`src/rtl/pool_window_buffer.sv`:
```
// pool_window_buffer: gathers raster-order pixels into non-overlapping POOL_DIM x POOL_DIM windows
// and emits each completed window as one packed vector, top-left element in the LSBs.
module pool_window_buffer #(
  parameter int NN_WIDTH  = 32,
  parameter int POOL_DIM  = 2,
  parameter int FM_WIDTH  = 8,
  parameter int FM_HEIGHT = 8
) (
  input  logic                                     clock,
  input  logic                                     reset,
  input  logic [NN_WIDTH-1:0]                      pixel_in,
  input  logic                                     pixel_valid,
  input  logic                                     frame_restart,
  output logic [NN_WIDTH*POOL_DIM*POOL_DIM-1:0]    window_out,
  output logic                                     window_valid,
  output logic                                     frame_done
);
  localparam int NS = POOL_DIM * POOL_DIM;
  localparam int WW = NN_WIDTH * NS;
  localparam int CW = FM_WIDTH > 1 ? $clog2(FM_WIDTH) : 1;
  localparam int RW = FM_HEIGHT > 1 ? $clog2(FM_HEIGHT) : 1;
  localparam int PW = $clog2(POOL_DIM);
  logic [CW-1:0]       col_q, col_d, col_e, base;
  logic [RW-1:0]       row_q, row_d, row_e;
  logic [PW-1:0]       pc_q, pc_d, pc_e, pr_q, pr_d, pr_e;
  logic                last_col, last_row, last_pc, last_pr, emit, shift;
  logic [WW-1:0]       win, window_out_q, window_out_d;
  logic                window_valid_q, window_valid_d, frame_done_q, frame_done_d;
  logic [NN_WIDTH-1:0] cur_q [POOL_DIM-1];
  logic [NN_WIDTH-1:0] cur_d [POOL_DIM-1];
  // pc/pr track col%POOL_DIM and row%POOL_DIM so no divider is needed
  always_comb begin
    col_e          = frame_restart ? '0 : col_q;
    row_e          = frame_restart ? '0 : row_q;
    pc_e           = frame_restart ? '0 : pc_q;
    pr_e           = frame_restart ? '0 : pr_q;
    last_col       = col_e == CW'(FM_WIDTH - 1);
    last_row       = row_e == RW'(FM_HEIGHT - 1);
    last_pc        = pc_e == PW'(POOL_DIM - 1);
    last_pr        = pr_e == PW'(POOL_DIM - 1);
    emit           = pixel_valid && last_pr && last_pc;
    shift          = pixel_valid && last_pr;
    col_d          = pixel_valid ? (last_col ? '0 : col_e + CW'(1)) : col_e;
    pc_d           = pixel_valid ? (last_pc ? '0 : pc_e + PW'(1)) : pc_e;
    row_d          = (pixel_valid && last_col) ? (last_row ? '0 : row_e + RW'(1)) : row_e;
    pr_d           = (pixel_valid && last_col) ? (last_pr ? '0 : pr_e + PW'(1)) : pr_e;
    base           = col_e - CW'(POOL_DIM - 1);
    window_valid_d = emit;
    frame_done_d   = emit && last_row && last_col;
    window_out_d   = emit ? win : window_out_q;
  end
  for (genvar r = 0; r < POOL_DIM - 1; r++) begin : g_line
    logic [NN_WIDTH-1:0] line_buf_q [FM_WIDTH];
    logic [NN_WIDTH-1:0] line_d [FM_WIDTH];
    always_comb begin
      line_d = line_buf_q;
      if (pixel_valid && pr_e == PW'(r)) line_d[col_e] = pixel_in;
    end
    always_ff @(posedge clock) line_buf_q <= line_d;
    for (genvar c = 0; c < POOL_DIM; c++) begin : g_col
      assign win[(r*POOL_DIM+c)*NN_WIDTH +: NN_WIDTH] = line_buf_q[base + CW'(c)];
    end
  end
  // last window row comes from the shift register plus the completing pixel itself
  for (genvar c = 0; c < POOL_DIM; c++) begin : g_last
    if (c == POOL_DIM - 1) begin : g_pix
      assign win[((POOL_DIM-1)*POOL_DIM+c)*NN_WIDTH +: NN_WIDTH] = pixel_in;
    end else begin : g_cur
      assign win[((POOL_DIM-1)*POOL_DIM+c)*NN_WIDTH +: NN_WIDTH] = cur_q[c];
      if (c == POOL_DIM - 2) begin : g_tail
        assign cur_d[c] = shift ? pixel_in : cur_q[c];
      end else begin : g_mid
        assign cur_d[c] = shift ? cur_q[c+1] : cur_q[c];
      end
    end
  end
  always_ff @(posedge clock) cur_q <= cur_d;
  always_ff @(posedge clock or negedge reset) begin
    if (!reset) begin
      col_q          <= '0;
      row_q          <= '0;
      pc_q           <= '0;
      pr_q           <= '0;
      window_out_q   <= '0;
      window_valid_q <= 1'b0;
      frame_done_q   <= 1'b0;
    end else begin
      col_q          <= col_d;
      row_q          <= row_d;
      pc_q           <= pc_d;
      pr_q           <= pr_d;
      window_out_q   <= window_out_d;
      window_valid_q <= window_valid_d;
      frame_done_q   <= frame_done_d;
    end
  end
  assign window_out   = window_out_q;
  assign window_valid = window_valid_q;
  assign frame_done   = frame_done_q;
endmodule

```
`config.mk`:
```
export PLATFORM = asap7
export DESIGN_NAME = pool_window_buffer
export DESIGN_NICKNAME = d
export VERILOG_FILES = /design/src/rtl/pool_window_buffer.sv
export SDC_FILE = /design/constraint.sdc
export NUM_CORES = 1
export LEC_CHECK = 0
export ABC_AREA = 1
export BUFFER_PORTS_ARGS = -buffer_cell BUFx2_ASAP7_75t_R
export CAP_MARGIN = 15
export CORE_ASPECT_RATIO = 0.8
export CORE_MARGIN = 1
export CORE_UTILIZATION = 30
export CORNER = TC
export CTS_CLUSTER_SIZE = 20
export DETAILED_ROUTE_END_ITERATION = 8
export HOLD_SLACK_MARGIN = 6.0
export PLACE_DENSITY = 0.54
export SYNTH_ARGS = -nofsm -noshare
export SYNTH_HDL_FRONTEND = slang
export SYNTH_SLANG_ARGS = --single-unit
```
`constraint.sdc`:
```
# times in ps, capacitances in fF
create_clock -name clock -period 850 [get_ports clock]
set_input_delay 170 -clock clock [delete_from_list [all_inputs] [get_ports clock]]
set_output_delay 170 -clock clock [all_outputs]
set_load 5 [all_outputs]
```
==> results of run 1 <==
synth_stat cells:
cell type    instances
OAI21x1            400
AO21x1             306
DFFHQNx1           288
NOR2x1             286
NAND2x1            258
INVx1              251
AOI21x1            192
BUFx2              155
DFFASRHQNx1        138
AND2x2              69
OR3x1               47
BUFx3               41
AND3x1              39
OA21x2              33
AOI211x1            32
BUFx6f              27
AOI221x1            15
BUFx4f               7
XOR2x2               7
BUFx5                4
NOR2x2               4
BUFx12f              3
AND4x1               1
AO21x2               1
BUFx4                1
INVx2                1
INVx3                1
INVx4                1
NAND2x2              1
OR4x1                1
TIEHIx1              1
worst max-delay path by stage:
stage,from,endpoint,depth (start not counted)
floorplan,frame_restart,g_line[0].line_buf_q[215],10
global placement,frame_restart,g_line[0].line_buf_q[47],9
detailed placement,frame_restart,g_line[0].line_buf_q[51],9
CTS,frame_restart,g_line[0].line_buf_q[48],9
global route,frame_restart,g_line[0].line_buf_q[47],9
finish,frame_restart,g_line[0].line_buf_q[47],9
area by class of cell:
class,instances,area share [%]
Timing Repair Buffer,202,4.79
Sequential cell,426,37.9
Tie cell,138,1.68
Tap cell,278,2.26
Multi-Input combinational cell,1692,47.6
Clock buffer,44,2.56
Clock inverter,1,0.0203
Inverter,254,3.15
state kept, by name (all words and copies together), names as in the netlist:
register and flops:
window_valid 1, frame_done 1, row_q 3, cur_q 32
g_line.line_buf_q 256, pc_q 1, window_out 128, pr_q 1
col_q 3
routing by layer:
metal	wire, µm	up-vias	GRT usage, %
M1	-	8605	-
M2	3940	13200	21.1
M3	3890	876	15.0
M4	511	135	1.39
M5	170	2	0.925
M6	0	0	0
M7	0	-	0
layout by cell type, fill, tap and decap left out, types with 21 or more instances in the layout:
cell type	Yosys	layout
AND2x2	69	69
AND3x1	39	39
AO21x1	306	306
AOI211x1	32	32
AOI21x1	192	192
BUFx16f	0	24
BUFx2	155	180
BUFx3	41	21
DFFASRHQNx1	138	138
DFFHQNx1	288	288
INVx1	251	246
NAND2x1	258	258
NOR2x1	286	286
OA21x2	33	33
OAI21x1	400	400
OR3x1	47	47
TIEHIx1	1	138
where the power goes:
part / switching [mW] / internal [mW] / total [mW] / leakage (nW)
combinational: 0.288 / 0.202 / 0.490 / 194
clock: 0.214 / 0.217 / 0.431 / 13.7
sequential: 0.112 / 0.725 / 0.837 / 85.9
total: 0.613 / 1.14 / 1.76 / 293
worst max-delay path: cells and delay by family:
| kind | cells | cell delay, ps |
|---|---|---|
| buffers and inverters | 5 | 274 |
| AOI/OAI and AO/OA | 1 | 16 |
| and+or+nand+nor | 3 | 200 |
kinds of logic after synthesis:
logic type | synth area share [%]
xor+xnor | 0.331
buf+inv | 9.48
compound gates | 31.8
simple gates | 18.3
other cells | 0.0129
flops | 40.1
metrics by stage:
stage | hold WS (ps) | worst slack, ps
CTS | 52.3 | 235
finish | 51.8 | 202
detailed placement | 52.1 | 137
global placement | 51.9 | 140
global route | 52.3 | 201
floorplan | 50.2 | 453
==> metrics.md, run 1 <==
| Metric | Value |
|---|---|
| Synth warn | 1 |
| Multi-input gate area | 171 µm² |
| 1st-iter DRT viols | 407 |
| Post-Layout Inst Area | ~360 µm² |
| Hold_sp | g_line[0].line_buf_q[48] |
| WHS Endpoint | g_line[0].line_buf_q[48] |
| R2R Path End | window_out[6] |
| Measured slew at the worst slew-check pin | 309 ps |
| Power density over cell area | around 4900 nW/µm² |
| Via count | approximately 23000 |
| Rows | 111 |
| TritonRoute pass-1 iters | 3 |
| WL per Instance | 2.81 µm |
| Maximum fanout along the worst path | 48 |
| Leakage | slightly below 300 nW |
| GP Congestion | 0.529 |
| Overall routing resource usage | 7.87% |
| Diode count | 0 |
| Cts repair resizes | 0 |
| Reg2reg start | col_q[0] |
| VDD IR max | approximately 0.0018 V |
| Critical path's largest stage delay | between 100 and 150 ps |
| Layout Cells excl Fill | approximately 3000 |
| Final Hold Fails | 0 |
| Reg-to-reg setup timing slack | 326 ps |
| CTS buffer count | 25 |
| Final setup fails | 0 |
| Final Util | a little under a third |
| Area Growth Syn to Fin | 5.80% |
| Fill cells | ~5400 |
| Setup repair bufs after CTS | 0 |
| Vias per std cell | between 7 and 8 |
| CORE AREA | 1130 µm² |
| Startpoint types | input port |
| Register area | 136 µm² |
| Top-area cell type share of the netlist area | ~25% |
| Clock sinks | 426 |
| Clk root buf | BUFx8 |
| Critical path type | input port to register |
| Slew headroom | ~3.4% |
| RSZ-0062 raised after global routing | false |
| Hold Path Depth | 1 |
| Detail Route Antenna Nets | 0 |
| Synth Instances | about 2600 |
| Fin. max-slew vios | 0 |
| Status | finished clean |
| Distinct cells, synth | 31 |
| I/O Pins | 166 |
| Final period utilization | between 70% and 80% |
| Min Tclk post-route | roughly 650 ps |
| Vias in the first global route | 19800 |
| DRC viols | 0 |
| Total Routed Length | 8520 µm |
| Tot Pwr | 1.76 mW |
| CTS tree | done |
| CTS H-Tree Depth | 1 |
| Crit. End Element | register |
| Synthesized area per cell | 0.130 µm² |
| DIE AREA | 1270 µm² |
| Max-cap violations | 0 |
| GRT overflow | 0 |
| Area contributors post-synth | DFFHQNx1 (25%), DFFASRHQNx1 (15%), OAI21x1 (14%) |
| Clock skew | 8.73 ps |
| # hold bufs at CTS | 0 |
| Largest net degree at the start of global routing | 129 |
| Req. time, crit path | 933 ps |
| Clk pin slew, worst setup/hold paths | 17 ps |
| Initial Util | a little under a third |
| Synth Cell Area | 340 µm² |
| Post-Place Cells | 2986 |
| PortBufs | 165 |
| Die height | 32.1 µm |
| Clock insertion delay at the later pin of the skew report | ~100 ps |
| Die span in x | 39.6 µm |
| Max clock buf depth | 3 |
| Slowest CP cell | NAND2x2 |
| DP Area | 349 µm² |
| Nets | 2775 |
| First-pass GRT wire length | 12400 µm |
| Arr. time, crit path | 731 ps |
| Cell taking the most area after synthesis | DFFHQNx1 |
| Sequential area share after synthesis | 40.1% |
| Max Freq | 1540 MHz |
| Hold Crit Class | register to register |
| R2R depth | 7 |
| Detail Placement HPWL | 4930 µm |
| Number of synthesized register bits | 426 |
| Setup TNS Final | 0 ps |
| Layout cell share with drive strength beyond 1 | 13.4% |
| Worst path cell trace | BUFx2 -> INVx3 -> NAND2x2 -> INVx2 -> BUFx6f -> AND3x1 -> BUFx3 -> NAND2x1 -> OAI21x1 |
No activity file was read; power rests on OpenSTA's default activity.
==> run 2, diff against run 1 <==
Settings changed: ABC_AREA 1 to 0, PLACE_DENSITY 0.54 to 0.55.
Clock period 850 ps to 610 ps, I/O delays scaled along.
==> metrics.md, run 2 <==
| Metric | Value |
|---|---|
| GP Congestion | 0.548 (+3.7%) |
| Worst path cell trace | BUFx6f -> NOR2x1 -> BUFx6f -> AND2x2 -> AO221x1 -> OA211x2 -> OAI22x1 |
| PortBufs | 165 (unchanged) |
| Clock skew | 11.3 ps (+2.60 ps) |
| Final setup fails | 0 (unchanged) |
| Register share of total power | 45.5% (-2.1 points) |
| Sequential area share after synthesis | 43.2% (+3.1 points) |
| Synthesized area per cell | 0.130 µm² (-0.27%) |
| DIE AREA | 1190 µm² (-6.7%) |
| Worst path most repeated cell | BUFx6f |
| Critical path type | register to register |
| Overall routing resource usage | 8.60% (+0.73 points) |
| Nets | 2596 (-6.5%) |
| Diode count | 0 (unchanged) |
| Sw Share | 32.8% (-2.1 points) |
| Final Hold Fails | 0 (unchanged) |
| Clock sinks | 426 (unchanged) |
| Most frequent cells in the layout | AO21x1 (409), DFFHQNx1 (288), NOR2x1 (263) |
| Largest delay share family, worst path | buffers and inverters |
| Logic gate share of total power | 32.2% (+4.3 points) |
| WP buf/inv | 2 (-3) |
| Max-cap violations | 0 (unchanged) |
| M4 wire length | 807 µm (+58%) |
| Req. time, crit path | 682 ps (-251 ps) |
| Critical path's largest stage delay | 79 ps (-40 ps) |
| Die span in x | 38.3 µm (-3.4%) |
| Distinct cells, synth | 31 (unchanged) |
| Startpoint types | register |
| Clock power frac | 22.3% (-2.2 points) |
| Max FFs per register | 256 (unchanged) |
| Hold_ws | 38.0 ps (-13.8 ps) |
| M3 WL | 4050 µm (+4.2%) |
| GRT overflow | 0 (unchanged) |
| Vias per std cell | 8.23 (+9.6%) |
| Final period utilization | 72.6% |
| Async set-reset flop share out of synthesis | 32.4% (unchanged) |
| Clk pin slew, worst setup/hold paths | 20 ps (+3 ps) |
| CTS H-Tree Depth | 1 (unchanged) |
| Clock insertion delay at the later pin of the skew report | 97 ps (about the same) |
| Largest Register | g_line.line_buf_q |
| WL per Instance | 3.08 µm (+9.9%) |
| Pint | 1.80 mW (+57%) |
| Slew headroom | 13.7% (+10 points) |
| Leakage | 266 nW (-9.2%) |
| Most common cell after layout, fill and taps aside | AO21x1 |
| Length of routed wiring on M2 | 3690 µm (-6.4%) |
| CORE AREA | 1050 µm² (-7.2%) |
| Slowest CP cell | DFFASRHQNx1 |
| Cts repair resizes | 0 (unchanged) |
| Setup TNS Final | 0 ps (unchanged) |
| Setup repair bufs after CTS | 0 (unchanged) |
| Hold Crit Class | input port to async pin |
| First-pass GRT wire length | 12700 µm (+2.2%) |
| Vias in the first global route | 20500 (+3.5%) |
| I/O Pins | 166 (unchanged) |
| Max clock buf depth | 3 (unchanged) |
| Area contributors post-synth | DFFHQNx1 (27%), DFFASRHQNx1 (17%), AO21x1 (11%) |
| Largest net degree at the start of global routing | 132 (+2.3%) |
| Clk root buf | BUFx8 |
| Via count | 23400 (+2.7%) |
| Top-count cell post-synth | AO21x1 |
| # hold bufs at CTS | 0 (unchanged) |
| Synth Instances | 2432 (-6.9%) |
| Detail Route Antenna Nets | 0 (unchanged) |
| Top-area cell type share of the netlist area | 26.6% (+1.9 points) |
| Number of synthesized register bits | 426 (unchanged) |
| Maximum fanout along the worst path | 82 (+71%) |
| Status | finished clean |
| RSZ-0062 raised after global routing | false |
| Cell taking the most area after synthesis | DFFHQNx1 |
| Fill cells | 4748 (-12%) |
| CTS buffer count | 25 (unchanged) |
| Synth cell count leaders | AO21x1 (410), DFFHQNx1 (288), NOR2x1 (263) |
| Detail Placement HPWL | 5230 µm (+6.1%) |
| Die height | 31.0 µm (-3.4%) |
| Layout cell share with drive strength beyond 1 | 24.8% (+11 points) |
| Crit. End Element | register |
| Measured slew at the worst slew-check pin | 276 ps (-33.1 ps) |
| Rows | 107 (-3.6%) |
| DRC viols | 0 (unchanged) |
| Fin. max-slew vios | 0 (unchanged) |
| TritonRoute pass-1 iters | 4 (+1) |
| CTS tree | done |
| Arr. time, crit path | 514 ps (-216 ps) |
| Reg-to-reg setup timing slack | 167 ps (-159 ps) |
| Min Tclk post-route | roughly 440 ps |
| Synth warn | 1 (unchanged) |
| VDD IR max | 0.00257 V (+40%) |
| Total Routed Length | 8770 µm (+3.0%) |
| Initial Util | 30.2% (+0.031 points) |
| Dominant synthesized flop cell | DFFHQNx1 |
| Area Growth Syn to Fin | 6.91% |
| 1st-iter DRT viols | 482 (+18%) |
| Power density over cell area | 7940 nW/µm² (+62%) |
| P_sw | 0.879 mW (+43%) |
| Max Freq | 2260 MHz |
| Synth Cell Area | 316 µm² (-7.1%) |
## run 2: changes by cell type in the layout (fill, tap and decap cells not counted), moves of 103 or more
cell	delta
AO21x1	+103
AOI21x1	-162
NAND2x1	-127
OA211x2	+157
OA21x2	+128
OAI21x1	-383
## run 2: cell type report
class	instances	area, µm²	area share (%)
clock buffer	43	9.19	2.72
clock inverter	1	0.0729	0.0216
inverter	237	10.4	3.09
multi-input combinational	1520	150	44.5
sequential	426	136	40.4
tap	268	7.81	2.32
tie	138	6.04	1.79
timing repair buffer	212	17.4	5.15
## run 2: through the flow
step	setup slack, ps	instances	instance area (µm²)	util [%]	total power, mW
finish	167	2845	337	32.3	2.68
global route	161	2845	337	32.3	2.76
CTS	180	2845	337	32.3	2.68
detailed placement	126	2801	328	31.4	2.10
global placement	135	2801	328	31.4	2.09
floorplan	251	2569	322	-	1.98
## run 2: final timing paths
| path | end | cells after the start | startpoint |
|---|---|---|---|
| setup / recovery | window_out[34] | 7 | col_q[0] |
| hold / removal | window_out[39] | 1 | reset |
| setup reg to reg | window_out[34] | 7 | col_q[0] |
| hold reg to reg | window_out[37] | 1 | window_out[37] |
| max in group asynchronous | window_out[89] | 2 | reset |
| min in group clock | window_out[37] | 1 | window_out[37] |
## run 2: per-layer routing
layer	part of all wire (%)	global-route usage, %	up-vias
M7	0	0	-
M3	46	17.0	1524
M1	-	-	8338
M5	2.5	1.31	0
M4	9.2	1.72	140
M6	0	0	0
M2	42	21.8	13400
## run 2: power groups by stage
| stage | sequential [mW] | clock, mW | combinational [mW] |
|---|---|---|---|
| floorplan | 1.22 | 0 | 0.762 |
| global placement | 1.24 | 0 | 0.850 |
| detailed placement | 1.24 | 0 | 0.855 |
| CTS | 1.22 | 0.605 | 0.859 |
| global route | 1.23 | 0.629 | 0.903 |
| finish | 1.22 | 0.598 | 0.862 |
## run 2: cell families (layout without fill, tap and decap cells)
family,Yosys count,after routing,synth area share (%)
AOI/OAI and AO/OA,888,888,29.7
xor gates and xnor gates,6,6,0.305
buffers and inverters,485,493,9.21
DFF,426,426,43.2
other,1,138,0.0139
and+or+nand+nor,626,626,17.6
